## config.mk

```make
export PLATFORM = asap7
export DESIGN_NAME = kmeans_centroid_update_k2n2
export DESIGN_NICKNAME = d
export VERILOG_FILES = /design/src/rtl/kmeans_centroid_update_k2n2.sv
export SDC_FILE = /design/constraint.sdc
export NUM_CORES = 1
export LEC_CHECK = 0
export ABC_CLOCK_PERIOD_IN_PS = 394
export BUFFER_PORTS_ARGS = -buffer_cell BUFx3_ASAP7_75t_R
export CORE_ASPECT_RATIO = 2
export CORE_MARGIN = 1.2
export CORE_UTILIZATION = 53
export CORNER = TC
export CTS_BUF_LIST = BUFx4_ASAP7_75t_R BUFx8_ASAP7_75t_R BUFx16f_ASAP7_75t_R
export DETAILED_ROUTE_END_ITERATION = 12
export GPL_ROUTABILITY_DRIVEN = 0
export GPL_TIMING_DRIVEN = 0
export PLACE_DENSITY = 0.88
export SYNTH_ARGS = -nofsm -noshare
export SYNTH_HDL_FRONTEND = slang
export SYNTH_SLANG_ARGS = --single-unit
```

## constraint.sdc

```tcl
# times in ps, capacitances in fF
create_clock -name clk -period 394 [get_ports clk]
set_input_delay 59.1 -clock clk [delete_from_list [all_inputs] [get_ports clk]]
set_output_delay 59.1 -clock clk [all_outputs]
set_load 3 [all_outputs]
```

## src/rtl/kmeans_centroid_update_k2n2.sv

```systemverilog
// Two-centroid, two-dimension k-means update: reads each centroid's accumulated sums and count,
// divides them with a pair of bit-serial restoring dividers and reports whether the centroids moved.
module kmeans_centroid_update_k2n2 #(
  parameter int input_data_width         = 8,
  parameter int input_data_qty_bit_width = 8,
  parameter int acc_width                = 16
) (
  input  logic                                clk,
  input  logic                                rst,
  input  logic                                start,
  input  logic [input_data_width-1:0]         k0d0,
  input  logic [input_data_width-1:0]         k0d1,
  input  logic [input_data_width-1:0]         k1d0,
  input  logic [input_data_width-1:0]         k1d1,
  output logic                                rd_acc_en,
  output logic                                rd_acc_centroid,
  input  logic [acc_width-1:0]                acc0_in,
  input  logic [acc_width-1:0]                acc1_in,
  input  logic [input_data_qty_bit_width-1:0] acc_counter_in,
  output logic [input_data_width-1:0]         new_k0d0,
  output logic [input_data_width-1:0]         new_k0d1,
  output logic [input_data_width-1:0]         new_k1d0,
  output logic [input_data_width-1:0]         new_k1d1,
  output logic                                busy,
  output logic                                done,
  output logic                                converged
);

  localparam int iw    = input_data_width;
  localparam int qw    = input_data_qty_bit_width;
  localparam int aw    = acc_width;
  localparam int cnt_w = $clog2(aw + 1);
  localparam logic [aw-1:0] max_q = {{(aw - iw){1'b0}}, {iw{1'b1}}};

  typedef enum logic [2:0] {
    IDLE  = 3'd0,
    READ  = 3'd1,
    DIV   = 3'd2,
    STORE = 3'd3,
    DONE  = 3'd4
  } state_t;

  state_t            state_r;
  logic              c_r;
  logic [iw-1:0]     sh_k0d0_r, sh_k0d1_r, sh_k1d0_r, sh_k1d1_r;
  logic [aw-1:0]     q0_r, q1_r;
  logic [qw-1:0]     rem0_r, rem1_r;
  logic [qw-1:0]     den_r;
  logic [cnt_w-1:0]  bit_cnt_r;
  logic [qw:0]       trial0_s, trial1_s;
  logic              ge0_s, ge1_s;
  logic [iw-1:0]     wr_d0_s, wr_d1_s;
  logic              conv_s;

  function automatic logic [iw-1:0] sat_q(input logic [aw-1:0] q);
    logic [iw-1:0] r;
    if (q > max_q) begin
      r = {iw{1'b1}};
    end else begin
      r = q[iw-1:0];
    end
    return r;
  endfunction

  // One restoring-division step: the dividend shifts out of q_r MSB first while quotient bits shift in.
  always_comb begin
    trial0_s = {rem0_r, q0_r[aw-1]};
    trial1_s = {rem1_r, q1_r[aw-1]};
    ge0_s    = (trial0_s >= {1'b0, den_r});
    ge1_s    = (trial1_s >= {1'b0, den_r});
  end

  // Values written in STORE; an empty cluster keeps its old position.
  always_comb begin
    wr_d0_s = {iw{1'b0}};
    wr_d1_s = {iw{1'b0}};
    if (den_r == {qw{1'b0}}) begin
      wr_d0_s = c_r ? sh_k1d0_r : sh_k0d0_r;
      wr_d1_s = c_r ? sh_k1d1_r : sh_k0d1_r;
    end else begin
      wr_d0_s = sat_q(q0_r);
      wr_d1_s = sat_q(q1_r);
    end
    conv_s = (new_k0d0 == sh_k0d0_r) && (new_k0d1 == sh_k0d1_r) &&
             (wr_d0_s == sh_k1d0_r) && (wr_d1_s == sh_k1d1_r);
  end

  // Control FSM, dividers, shadow registers and all registered outputs.
  always_ff @(posedge clk or posedge rst) begin
    if (rst) begin
      state_r         <= IDLE;
      c_r             <= 1'b0;
      sh_k0d0_r       <= {iw{1'b0}};
      sh_k0d1_r       <= {iw{1'b0}};
      sh_k1d0_r       <= {iw{1'b0}};
      sh_k1d1_r       <= {iw{1'b0}};
      q0_r            <= {aw{1'b0}};
      q1_r            <= {aw{1'b0}};
      rem0_r          <= {qw{1'b0}};
      rem1_r          <= {qw{1'b0}};
      den_r           <= {qw{1'b0}};
      bit_cnt_r       <= {cnt_w{1'b0}};
      rd_acc_en       <= 1'b0;
      rd_acc_centroid <= 1'b0;
      new_k0d0        <= {iw{1'b0}};
      new_k0d1        <= {iw{1'b0}};
      new_k1d0        <= {iw{1'b0}};
      new_k1d1        <= {iw{1'b0}};
      busy            <= 1'b0;
      done            <= 1'b0;
      converged       <= 1'b0;
    end else begin
      case (state_r)
        IDLE: begin
          done <= 1'b0;
          if (start) begin
            sh_k0d0_r       <= k0d0;
            sh_k0d1_r       <= k0d1;
            sh_k1d0_r       <= k1d0;
            sh_k1d1_r       <= k1d1;
            c_r             <= 1'b0;
            converged       <= 1'b0;
            busy            <= 1'b1;
            rd_acc_en       <= 1'b1;
            rd_acc_centroid <= 1'b0;
            state_r         <= READ;
          end else begin
            busy      <= 1'b0;
            rd_acc_en <= 1'b0;
          end
        end
        READ: begin
          rd_acc_en <= 1'b0;
          q0_r      <= acc0_in;
          q1_r      <= acc1_in;
          den_r     <= acc_counter_in;
          rem0_r    <= {qw{1'b0}};
          rem1_r    <= {qw{1'b0}};
          bit_cnt_r <= {cnt_w{1'b0}};
          state_r   <= DIV;
        end
        DIV: begin
          rem0_r    <= ge0_s ? qw'(trial0_s - {1'b0, den_r}) : qw'(trial0_s);
          rem1_r    <= ge1_s ? qw'(trial1_s - {1'b0, den_r}) : qw'(trial1_s);
          q0_r      <= {q0_r[aw-2:0], ge0_s};
          q1_r      <= {q1_r[aw-2:0], ge1_s};
          bit_cnt_r <= bit_cnt_r + cnt_w'(1);
          if (bit_cnt_r == cnt_w'(aw - 1)) begin
            state_r <= STORE;
          end
        end
        STORE: begin
          if (!c_r) begin
            new_k0d0        <= wr_d0_s;
            new_k0d1        <= wr_d1_s;
            c_r             <= 1'b1;
            rd_acc_en       <= 1'b1;
            rd_acc_centroid <= 1'b1;
            state_r         <= READ;
          end else begin
            new_k1d0  <= wr_d0_s;
            new_k1d1  <= wr_d1_s;
            done      <= 1'b1;
            converged <= conv_s;
            state_r   <= DONE;
          end
        end
        DONE: begin
          done    <= 1'b0;
          busy    <= 1'b0;
          state_r <= IDLE;
        end
        default: begin
          rd_acc_en <= 1'b0;
          busy      <= 1'b0;
          done      <= 1'b0;
          state_r   <= IDLE;
        end
      endcase
    end
  end

endmodule

```

==> impl_metrics.csv, run 1 <==
group,metric,value,unit
outcome,status,"complete, but fails checks",
outcome,violations,"setup timing",
synth,synth_compound_area_share,22.5,%
global_routing,overflow,0,
floorplanning,die_area,297,um2
routing,drc,0,
routing,wl_per_cell,2.19,um
pwr,p_leak,114,nW
cts,clk_latency,111,ps
sta,final-hold-violation-count,0,
critical_path,startpoint_type,"flip-flop",
critical_path,crit_path_max_fanout,8,
floorplanning,num_rows,76,
synth,netlist_area,115,um2
synth,yosysWarnings,1,
global_routing,grt_first_pass_wirelength,4530,um
floorplanning,die_h,23.2,um
sta,skew,10.2,ps
floorplanning,core-area,212,um2
synth,synth_cell_types,37,
sta,worst_pin_slew,111,ps
final_layout,layout_commonest_cell,"BUFx2",
global_routing,m3_usage,30.9,%
final_layout,final_util,72.1,%
synth,postSynthCellCount,811,
final_layout,multiInputGateArea,55.2,um2
critical_path,endpoint_kind,"flip-flop",
final_layout,n_fill_cell,911,
sta,rsz0062_at_grt,"yes",
global_routing,m4_usage,2.46,%
place,port_buffers,111,
place,detailed_place_hpwl,2270,um
pwr,p_sw,1.12,mW
global_routing,grt_use_total,12.2,%
final_layout,ff_latch_area,50.8,um2
routing,drt_iter0_drc,278,
final_layout,drive_gt1_share,39.9,%
cts,cts_tree,"done",
pwr,design_power_total,2.92,mW
pwr,sw_frac_of_total,38.4,%
final_layout,fin_nets,1288,
synth,avgSynthCellArea,0.142,um2
final_layout,area_growth,32.9,%
pwr,seqPwrFrac,29.6,%
cts,ctsResizeCount,0,
sta,worst_slack,-11.6,ps
global_routing,grt_pass1_vias,8754,
cts,htreeDepth,4,
synth,synth_area_leaders,"DFFASRHQNx1, AO21x1, AO32x1, NAND2x1, INVx1",
global_routing,use_m2,20.6,%
place,place_area,136,um2
sta,min_period,406,ps
cts,cts_buffers,17,
hold_path,hold_class,"in2reg",
sta,setup_viol,9,
critical_path,path_class,"reg2reg",
critical_path,worstPathRequired,490,ps
pwr,power_frac_comb,52.4,%
routing,wl,3010,um
synth,synth_top_area_cell,"DFFASRHQNx1",
routing,dr.pass1.iters,4,
critical_path,slowest_delay,64,ps
floorplanning,die_x,12.8,um
pwr,p_clk_share,18.0,%
sta,drv_slew,0,
cts,cts_max_path_buffers,2,
cts,path_clk_slew,14,ps
final_layout,n_antenna_cell,0,
final_layout,fin_area,153,um2
cts,cts.sinks,134,
synth,yosysSeqAreaShare,44.2,%
sta,setup-tns-final,-30.6,ps
sta,min_period_over_period,103,%
cts,clockRootBuffer,"BUFx4",
pwr,internal_power,1.80,mW
synth,synth_adder_area_share,2.08,%
critical_path,path_cells,"INVx2, NAND2x1, FAx1, FAx1, MAJx2, AO221x1, AO221x1, BUFx3, OA211x2, XNOR2x1, AO32x1",
place,dp_slack,-30.9,ps
critical_path,crit_slowest_cell,"DFFASRHQNx1",
pwr,peakVddDrop,0.00897,V
global_routing,grt_max_degree,56,
synth,synthXorXnorAreaFrac,6.60,%
floorplanning,initial_core_util,54.3,%
pwr,power_density,19100,nW/um2
routing,detail-route-antenna-nets,0,
global_routing,grt.busiest_layer,"M3",
routing,via_per_inst,6.86,
routing,vias,9426,
flow_run,maxCapViolations,0,
critical_path,arrival,502,ps
final_layout,final_cell_mix,"BUFx2, BUFx3, DFFASRHQNx1, TIEHIx1, INVx1",
sta,max_freq,2.47,GHz
floorplanning,ioPinCount,112,
synth,synth-simple-area-share,16.8,%
synth,synth_comb_area_leader,"compound AO/OA/AOI/OAI gates",
sta,maxSlewHeadroom,65.4,%
synth,ys_ff_latch,134,
synth,synth_top_area_share,44.2,%
==> state kept, by name, indices dropped and copies added (netlist names) <==
signal / cells
q0_r: 16
q1_r: 16
den_r: 8
new_k0d0: 8
new_k0d1: 8
new_k1d0: 8
new_k1d1: 8
rem0_r: 8
rem1_r: 8
sh_k0d0_r: 8
sh_k0d1_r: 8
sh_k1d0_r: 8
sh_k1d1_r: 8
bit_cnt_r: 5
state_r: 3
busy: 1
c_r: 1
converged: 1
done: 1
rd_acc_centroid: 1
rd_acc_en: 1
==> synth_stat cells (all sizes together) <==
library cell    n
DFFASRHQN     134
INV           107
AO21           96
NAND2          57
BUF            51
AO32           46
OA21           43
NOR2           41
AND2           34
XNOR2          27
AND3           22
OR3            21
XOR2           20
AND4           17
AOI22          14
AO221          12
MAJ            12
OR2            10
OA211           8
OR4             8
AO22            7
OAI21           7
FA              4
AND5            3
AOI21           3
AOI221          2
OA22            2
AOI211          1
NOR3            1
TIEHI           1
==> power groups by stage <==
| stage | clock [mW] | sequential, mW | combinational, mW |
|---|---|---|---|
| detailed placement | 0 | 0.876 | 1.43 |
| finish | 0.526 | 0.863 | 1.53 |
| CTS | 0.527 | 0.860 | 1.49 |
| global route | 0.543 | 0.874 | 1.58 |
| floorplan | 0 | 0.841 | 1.18 |
| global placement | 0 | 0.873 | 1.40 |
==> stage by stage <==
stage	hold slack, ps	cells
4_1_cts	0.152	1361
2_1_floorplan	67.0	944
3_3_place_gp	72.1	1207
5_1_grt	-0.196	1374
3_5_place_dp	72.4	1209
6_report	2.87	1374
==> path summary, 6_finish.rpt <==
kind	cells after the start	slack (ps)	endpoint	from
max in group asynchronous	7	219	q0_r[9]$_DFFE_PP0P_	rst
max	11	-12	rem0_r[6]$_DFFE_PP0P_	den_r[0]$_DFFE_PP0P_
min	4	3	den_r[7]$_DFFE_PP0P_	acc_counter_in[7]
max reg2reg	11	-12	rem0_r[6]$_DFFE_PP0P_	den_r[0]$_DFFE_PP0P_
min reg2reg	2	72	q1_r[7]$_DFFE_PP0P_	q1_r[7]$_DFFE_PP0P_
min in group asynchronous	5	16	state_r[0]$_DFFE_PP0P_	rst
==> critical path: cells and delay by family (launching register included) <==
family,cells,cell delay [ps]
DFF,1,64
xor gates and xnor gates,1,21
and+or+nand+nor,1,16
buffers and inverters,2,45
AOI/OAI and AO/OA,4,139
adders and majority gates,3,109
==> cell families after synthesis <==
logic type,count (synthesis)
other,1
XOR/XNOR,47
flip-flops,134
buffers and inverters,158
AO/OA/AOI/OAI,241
adder cells (fa/ha/maj),16
AND/OR/NAND/NOR,214
==> routing by layer <==
layer  part of all wire, %  vias to the layer above  routed length, um
M3                      60                      792               1810
M7                       0                        -                  0
M5                     4.8                        0                143
M6                       0                        0                  0
M2                      25                     5073                748
M4                      10                      117                306
M1                       -                     3444                  -
==> area by class of cell <==
cell class	instances	share of cell area, %
multi-input combinational	518	36.1
inverter	107	3.11
buffer	51	2.74
sequential	134	33.3
timing repair buffer	246	13.5
tie	134	3.84
clock inverter	8	0.363
tap	152	2.90
clock buffer	24	4.14
==> repair_timing <==
item                                    4_1_cts  5_1_grt
endpoints found under the hold margin       106        8
pin swaps                                    10        8
hold buffers                                106        8
endpoints found under the setup margin       14       14
setup buffers                                14        5
No activity file was read; power rests on OpenSTA's default activity.
==> run 2: changes to the inputs <==
--- a/config.mk
+++ b/config.mk
@@ -5,17 +5,18 @@
 export SDC_FILE = /design/constraint.sdc
 export NUM_CORES = 1
 export LEC_CHECK = 0
+export ABC_AREA = 1
 export ABC_CLOCK_PERIOD_IN_PS = 394
 export BUFFER_PORTS_ARGS = -buffer_cell BUFx3_ASAP7_75t_R
 export CORE_ASPECT_RATIO = 2
 export CORE_MARGIN = 1.2
-export CORE_UTILIZATION = 53
+export CORE_UTILIZATION = 54
 export CORNER = TC
 export CTS_BUF_LIST = BUFx4_ASAP7_75t_R BUFx8_ASAP7_75t_R BUFx16f_ASAP7_75t_R
 export DETAILED_ROUTE_END_ITERATION = 12
 export GPL_ROUTABILITY_DRIVEN = 0
 export GPL_TIMING_DRIVEN = 0
-export PLACE_DENSITY = 0.88
+export PLACE_DENSITY = 0.89
 export SYNTH_ARGS = -nofsm -noshare
 export SYNTH_HDL_FRONTEND = slang
 export SYNTH_SLANG_ARGS = --single-unit
==> impl_metrics.csv, run 2 <==
group,metric,value,unit
outcome,status,"completed",
critical_path,startpoint_type,"flip-flop",
global_routing,grt_use_total,12.9,%
sta,setup_viol,0,
routing,dr.pass1.iters,4,
sta,maxSlewHeadroom,61.9,%
critical_path,crit_path_max_fanout,10,
sta,max_freq,2.62,GHz
synth,postSynth.asyncResetShare,100,%
global_routing,grt_max_degree,58,
sta,final-hold-violation-count,0,
critical_path,rr_endpoint,"rem0_r[4]$_DFFE_PP0P_",
pwr,p_sw,1.41,mW
synth,synth_top_area_cell,"DFFASRHQNx1",
routing,drc,0,
sta,setup-tns-final,0,ps
synth,synth_cell_types,37,
pwr,power_density,20000,nW/um2
final_layout,largestRegisters,"q0_r x16, q1_r x16",
routing,wl,3250,um
floorplanning,ioPinCount,112,
cts,cts_max_path_buffers,2,
sta,min_period,382,ps
sta,worst_pin_slew,122,ps
cts,clk_latency,111,ps
synth,ys_ff_latch,134,
pwr,peakVddDrop,0.00960,V
global_routing,grt_first_pass_wirelength,4900,um
hold_path,hp-start,"k1d1[4]",
routing,wl_per_cell,2.18,um
final_layout,drive_gt1_share,34.9,%
synth,postSynthCellCount,897,
critical_path,worstPathRequired,474,ps
pwr,internal_power,1.81,mW
floorplanning,initial_core_util,55.4,%
pwr,seqPwrFrac,26.8,%
synth,synth.most_common_cell,"DFFASRHQNx1",
final_layout,stdcell_count,1493,
hold_path,hold_class,"in2reg",
synth,yosysWarnings,1,
synth,synth_area_leaders,"DFFASRHQNx1, NOR2x1, AO21x1, NAND2x1, INVx1",
critical_path,startpoint,"q0_r[15]$_DFFE_PP0P_",
floorplanning,die_area,307,um2
hold_path,min_path_cells,4,
routing,via_per_inst,6.53,
synth,netlist_area,121,um2
pwr,p_clk_share,16.0,%
floorplanning,num_rows,77,
cts,htreeDepth,4,
global_routing,grt_pass1_vias,9426,
cts,path_clk_slew,14,ps
cts,ctsResizeCount,0,
floorplanning,die_x,13.0,um
place,port_buffers,111,
sta,min_period_over_period,96.8,%
sta,skew,9.33,ps
final_layout,final_cell_mix,"BUFx2, DFFASRHQNx1, TIEHIx1",
cts,clockRootBuffer,"BUFx4",
synth,yosysSeqAreaShare,41.9,%
synth,synth_common_cells,"DFFASRHQNx1, INVx1, NOR2x1, AO21x1, NAND2x1",
synth,yosys_most_used_dff,"DFFASRHQNx1",
place,detailed_place_hpwl,2340,um
floorplanning,core-area,219,um2
cts,cts_buffers,17,
pwr,p_leak,115,nW
critical_path,endpoint_kind,"flip-flop",
critical_path,r2r_cells,11,
critical_path,path_class,"reg2reg",
global_routing,overflow,0,
synth,synth_top_area_share,41.9,%
routing,detail-route-antenna-nets,0,
flow_run,maxCapViolations,0,
cts,cts_tree,"done",
hold_path,holdPathEnd,"sh_k1d1_r[4]$_DFFE_PP0P_",
place,dp_cells,1297,
critical_path,arrival,462,ps
pwr,sw_frac_of_total,43.8,%
synth,avgSynthCellArea,0.135,um2
final_layout,n_fill_cell,905,
final_layout,layout_commonest_cell,"BUFx2",
critical_path,regToRegSetupSlack,12,ps
routing,drt_iter0_drc,173,
final_layout,n_antenna_cell,0,
final_layout,fin_nets,1405,
cts,cts.sinks,134,
final_layout,area_growth,32.8,%
floorplanning,die_h,23.6,um
sta,drv_slew,0,
routing,vias,9744,
critical_path,r2r_start,"q0_r[15]$_DFFE_PP0P_",
pwr,power_frac_comb,57.2,%
[run 2: cell count changes in the layout (fill, tap and decap cells not counted), sizes merged, moves of 18 or more]
cell	change
OAI21	+28
AO32	-44
OR3	-18
AND2	+20
AOI21	+26
OA21	-31
NOR2	+92
NAND2	+30
AO221	+19
INV	+34
[run 2: critical path, stage by stage (launching register included)]
cell	delay (ps)
DFFASRHQNx1	73
NAND2x1	20
FAx1	39
FAx1	34
NAND2x1	25
AO21x1	28
NOR2x1	19
NAND2x1	21
NAND2x1	17
BUFx3	33
AND2x2	27
OAI22x1	13
[run 2: layout make-up]
class	count	area [um2]	share of cell area (%)
Buffer	37	3.13	1.95
Clock buffer	18	5.34	3.31
Clock inverter	14	1.46	0.905
Inverter	136	6.07	3.77
Multi-Input combinational cell	589	61.2	38.0
Sequential cell	134	50.8	31.5
Tap cell	154	4.49	2.79
Tie cell	134	5.86	3.64
Timing Repair Buffer	277	22.7	14.1
[run 2: kinds of logic after synthesis]
group                    share of synthesized area (%)
AO/OA/AOI/OAI                                     21.3
XOR/XNOR                                          4.79
adder cells (fa/ha/maj)                          0.890
buffers and inverters                             7.55
flip-flops                                        41.9
other                                           0.0361
AND/OR/NAND/NOR                                   23.6
[run 2: how the worst max path moves through the flow]
stage / to
finish: rem0_r[4]$_DFFE_PP0P_
global placement: rem0_r[1]$_DFFE_PP0P_
CTS: rem0_r[4]$_DFFE_PP0P_
detailed placement: rem0_r[1]$_DFFE_PP0P_
floorplan: rem0_r[1]$_DFFE_PP0P_
global route: rem0_r[2]$_DFFE_PP0P_
[run 2: power groups by stage]
| stage | combinational [mW] | sequential, mW | clock, mW |
|---|---|---|---|
| after floorplan | 1.48 | 0.834 | 0 |
| after global placement | 1.72 | 0.868 | 0 |
| after detailed placement | 1.75 | 0.870 | 0 |
| after CTS | 1.81 | 0.857 | 0.515 |
| after global routing | 1.91 | 0.871 | 0.532 |
| final | 1.84 | 0.863 | 0.517 |
[run 2: stage by stage]
stage	cell area, um2	utilization [%]	power (mW)	worst slack [ps]	hold slack (ps)
after floorplan	127	-	2.31	10.6	58.6
after global placement	141	64.5	2.59	-14.1	62.1
after detailed placement	142	64.9	2.62	-15.4	60.6
after CTS	160	73.2	3.18	1.19	0.187
after global routing	161	73.6	3.31	-1.18	-0.892
final	161	73.6	3.22	12.5	3.45
[run 2: layer usage]
metal / share of wire, % / wire length [um] / up-vias / GRT usage (%)
M1: - / - / 3595 / -
M2: 25 / 825 / 5306 / 21.2
M3: 60 / 1960 / 711 / 32.0
M4: 8.2 / 266 / 132 / 2.53
M5: 6.1 / 200 / 0 / 5.68
M6: 0 / 0 / 0 / 0
M7: 0 / 0 / - / 0
[run 2: repair_timing]
| item | CTS | global route |
|---|---|---|
| hold buffers | 151 | 8 |
| setup buffers | 3 | 2 |
| pin swaps | 0 | 4 |
| setup endpoints to repair | 8 | 8 |
| endpoints found under the hold margin | 97 | 8 |
==> run 3: changes to the inputs <==
--- a/config.mk
+++ b/config.mk
@@ -6,17 +6,18 @@
 export NUM_CORES = 1
 export LEC_CHECK = 0
 export ABC_AREA = 1
-export ABC_CLOCK_PERIOD_IN_PS = 394
+export ABC_CLOCK_PERIOD_IN_PS = 420
 export BUFFER_PORTS_ARGS = -buffer_cell BUFx3_ASAP7_75t_R
 export CORE_ASPECT_RATIO = 2
 export CORE_MARGIN = 1.2
-export CORE_UTILIZATION = 54
+export CORE_UTILIZATION = 59
 export CORNER = TC
 export CTS_BUF_LIST = BUFx4_ASAP7_75t_R BUFx8_ASAP7_75t_R BUFx16f_ASAP7_75t_R
 export DETAILED_ROUTE_END_ITERATION = 12
 export GPL_ROUTABILITY_DRIVEN = 0
 export GPL_TIMING_DRIVEN = 0
-export PLACE_DENSITY = 0.89
+export PLACE_DENSITY = 0.92
+export SLEW_MARGIN = 20
 export SYNTH_ARGS = -nofsm -noshare
 export SYNTH_HDL_FRONTEND = slang
 export SYNTH_SLANG_ARGS = --single-unit
==> constraint.sdc (replaced) <==
# times in ps, capacitances in fF
create_clock -name clk -period 420 [get_ports clk]
set_input_delay 63 -clock clk [delete_from_list [all_inputs] [get_ports clk]]
set_output_delay 63 -clock clk [all_outputs]
set_load 3 [all_outputs]
==> impl_metrics.csv, run 3 (synthesis results as in run 2) <==
group,metric,value,unit
critical_path,worstPathRequired,501,ps
global_routing,grt_first_pass_wirelength,4800,um
floorplanning,core-area,201,um2
critical_path,slowest_delay,97,ps
pwr,p_leak,114,nW
routing,drt_iter0_drc,242,
final_layout,n_fill_cell,755,
cts,path_clk_slew,14,ps
pwr,power_frac_comb,57.0,%
pwr,internal_power,1.70,mW
final_layout,drive_gt1_share,34.1,%
global_routing,overflow,0,
routing,vias,9671,
hold_path,hold_class,"in2reg",
cts,cts_tree,"done",
sta,drv_slew,0,
sta,max_freq,2.45,GHz
hold_path,hp-start,"k0d0[4]",
routing,detail-route-antenna-nets,0,
place,dp_cells,1291,
pwr,design_power_total,2.99,mW
final_layout,layout_commonest_cell,"BUFx2",
routing,dr.pass1.iters,4,
pwr,sw_frac_of_total,43.1,%
floorplanning,ioPinCount,112,
place,port_buffers,111,
critical_path,path_cells,"FAx1, FAx1, NAND2x1, AO21x1, NOR2x1, NAND2x1, NAND2x1, BUFx3, AND2x2, OAI22x1",
pwr,seqPwrFrac,27.1,%
pwr,p_sw,1.29,mW
critical_path,crit_path_max_fanout,10,
outcome,status,"completed",
cts,htreeDepth,4,
sta,setup-tns-final,0,ps
critical_path,arrival,490,ps
critical_path,startpoint,"den_r[1]$_DFFE_PP0P_",
sta,final-hold-violation-count,0,
final_layout,area_growth,31.5,%
critical_path,r2r_start,"den_r[1]$_DFFE_PP0P_",
routing,wl,3160,um
sta,min_period_over_period,97.4,%
critical_path,endpoint_kind,"flip-flop",
sta,maxSlewHeadroom,64.8,%
place,detailed_place_hpwl,2280,um
final_layout,stdcell_count,1471,
global_routing,grt_pass1_vias,9421,
floorplanning,die_x,12.5,um
cts,ctsResizeCount,0,
final_layout,largestRegisters,"q0_r x16, q1_r x16",
routing,via_per_inst,6.57,
final_layout,final_util,79.4,%
floorplanning,die_area,284,um2
routing,wl_per_cell,2.14,um
critical_path,crit_path_frequent_cell,"NAND2x1",
global_routing,grt_max_degree,59,
sta,worst_pin_slew,113,ps
critical_path,path_class,"reg2reg",
pwr,p_clk_share,16.0,%
cts,cts.sinks,134,
final_layout,n_antenna_cell,0,
pwr,power_density,18800,nW/um2
floorplanning,initial_core_util,60.4,%
final_layout,final_cell_mix,"BUFx2, DFFASRHQNx1, TIEHIx1",
floorplanning,num_rows,74,
routing,drc,0,
final_layout,fin_nets,1390,
sta,holdWs,6.32,ps
pwr,peakVddDrop,0.00838,V
floorplanning,die_h,22.7,um
global_routing,grt_use_total,13.8,%
cts,cts_buffers,17,
flow_run,maxCapViolations,0,
sta,setup_viol,0,
sta,min_period,409,ps
cts,clk_latency,111,ps
cts,cts_max_path_buffers,2,
cts,clockRootBuffer,"BUFx4",
critical_path,startpoint_type,"flip-flop",
sta,skew,8.92,ps
critical_path,crit_slowest_cell,"DFFASRHQNx1",
==> run 3: cell count changes in the layout (fill, tap and decap cells not counted), sizes merged <==
cell / change
INV: -4
CKINVDC: -1
BUF: -11
==> run 3: stage by stage <==
| stage | worst slack [ps] | area, um2 |
|---|---|---|
| detailed placement | 8.16 | 142 |
| floorplan | 36.6 | 127 |
| CTS | 2.25 | 159 |
| finish | 11.1 | 159 |
| global route | -0.0456 | 159 |
| global placement | 10.3 | 141 |
==> run 3: worst paths after layout <==
check | end | depth (start not counted) | slack [ps]
max in group asynchronous | q1_r[12]$_DFFE_PP0P_ | 6 | 311
min | sh_k0d0_r[4]$_DFFE_PP0P_ | 4 | 6
min reg2reg | rem0_r[0]$_DFFE_PP0P_ | 1 | 64
max reg2reg | rem0_r[1]$_DFFE_PP0P_ | 10 | 11
min in group asynchronous | rem0_r[4]$_DFFE_PP0P_ | 5 | 17
max | rem0_r[1]$_DFFE_PP0P_ | 10 | 11
==> run 3: critical path: cells and delay by family (launching register included) <==
kind / cells / cell delay (ps)
flip-flops: 1 / 97
AO/OA/AOI/OAI: 2 / 41
AND/OR/NAND/NOR: 5 / 113
adder cells (fa/ha/maj): 2 / 96
buffers and inverters: 1 / 33
==> run 3: what timing repair did <==
item	in CTS	in global routing
hold buffers	144	2
setup buffers	0	3
endpoints found under the hold margin	98	2
setup endpoints to repair	0	6
==> run 3: layer usage <==
layer	track usage, %	up-vias	routed length [um]
M1	-	3564	-
M2	22.0	5264	772
M3	35.1	705	1920
M4	3.08	138	272
M5	5.56	0	194
M6	0	0	0
M7	0	-	0
==> run 3: area by class of cell <==
| class | count | area (um2) | area share (%) |
|---|---|---|---|
| clock buffers | 22 | 5.89 | 3.69 |
| inverters | 136 | 6.08 | 3.81 |
| flip-flops and latches | 134 | 50.8 | 31.9 |
| plain buffers | 37 | 3.13 | 1.97 |
| repair buffers | 262 | 21.5 | 13.5 |
| multi-input cells | 589 | 61.2 | 38.4 |
| well taps | 148 | 4.32 | 2.71 |
| tie cells | 134 | 5.86 | 3.68 |
| clock inverters | 9 | 0.642 | 0.402 |
==> run 3: power by group through the flow <==
stage               Sequential (mW)  Clock (mW)  Combinational, mW
global route                  0.820       0.493               1.77
finish                        0.810       0.478               1.71
CTS                           0.808       0.476               1.67
floorplan                     0.782           0               1.39
detailed placement            0.814           0               1.64
global placement              0.812           0               1.61
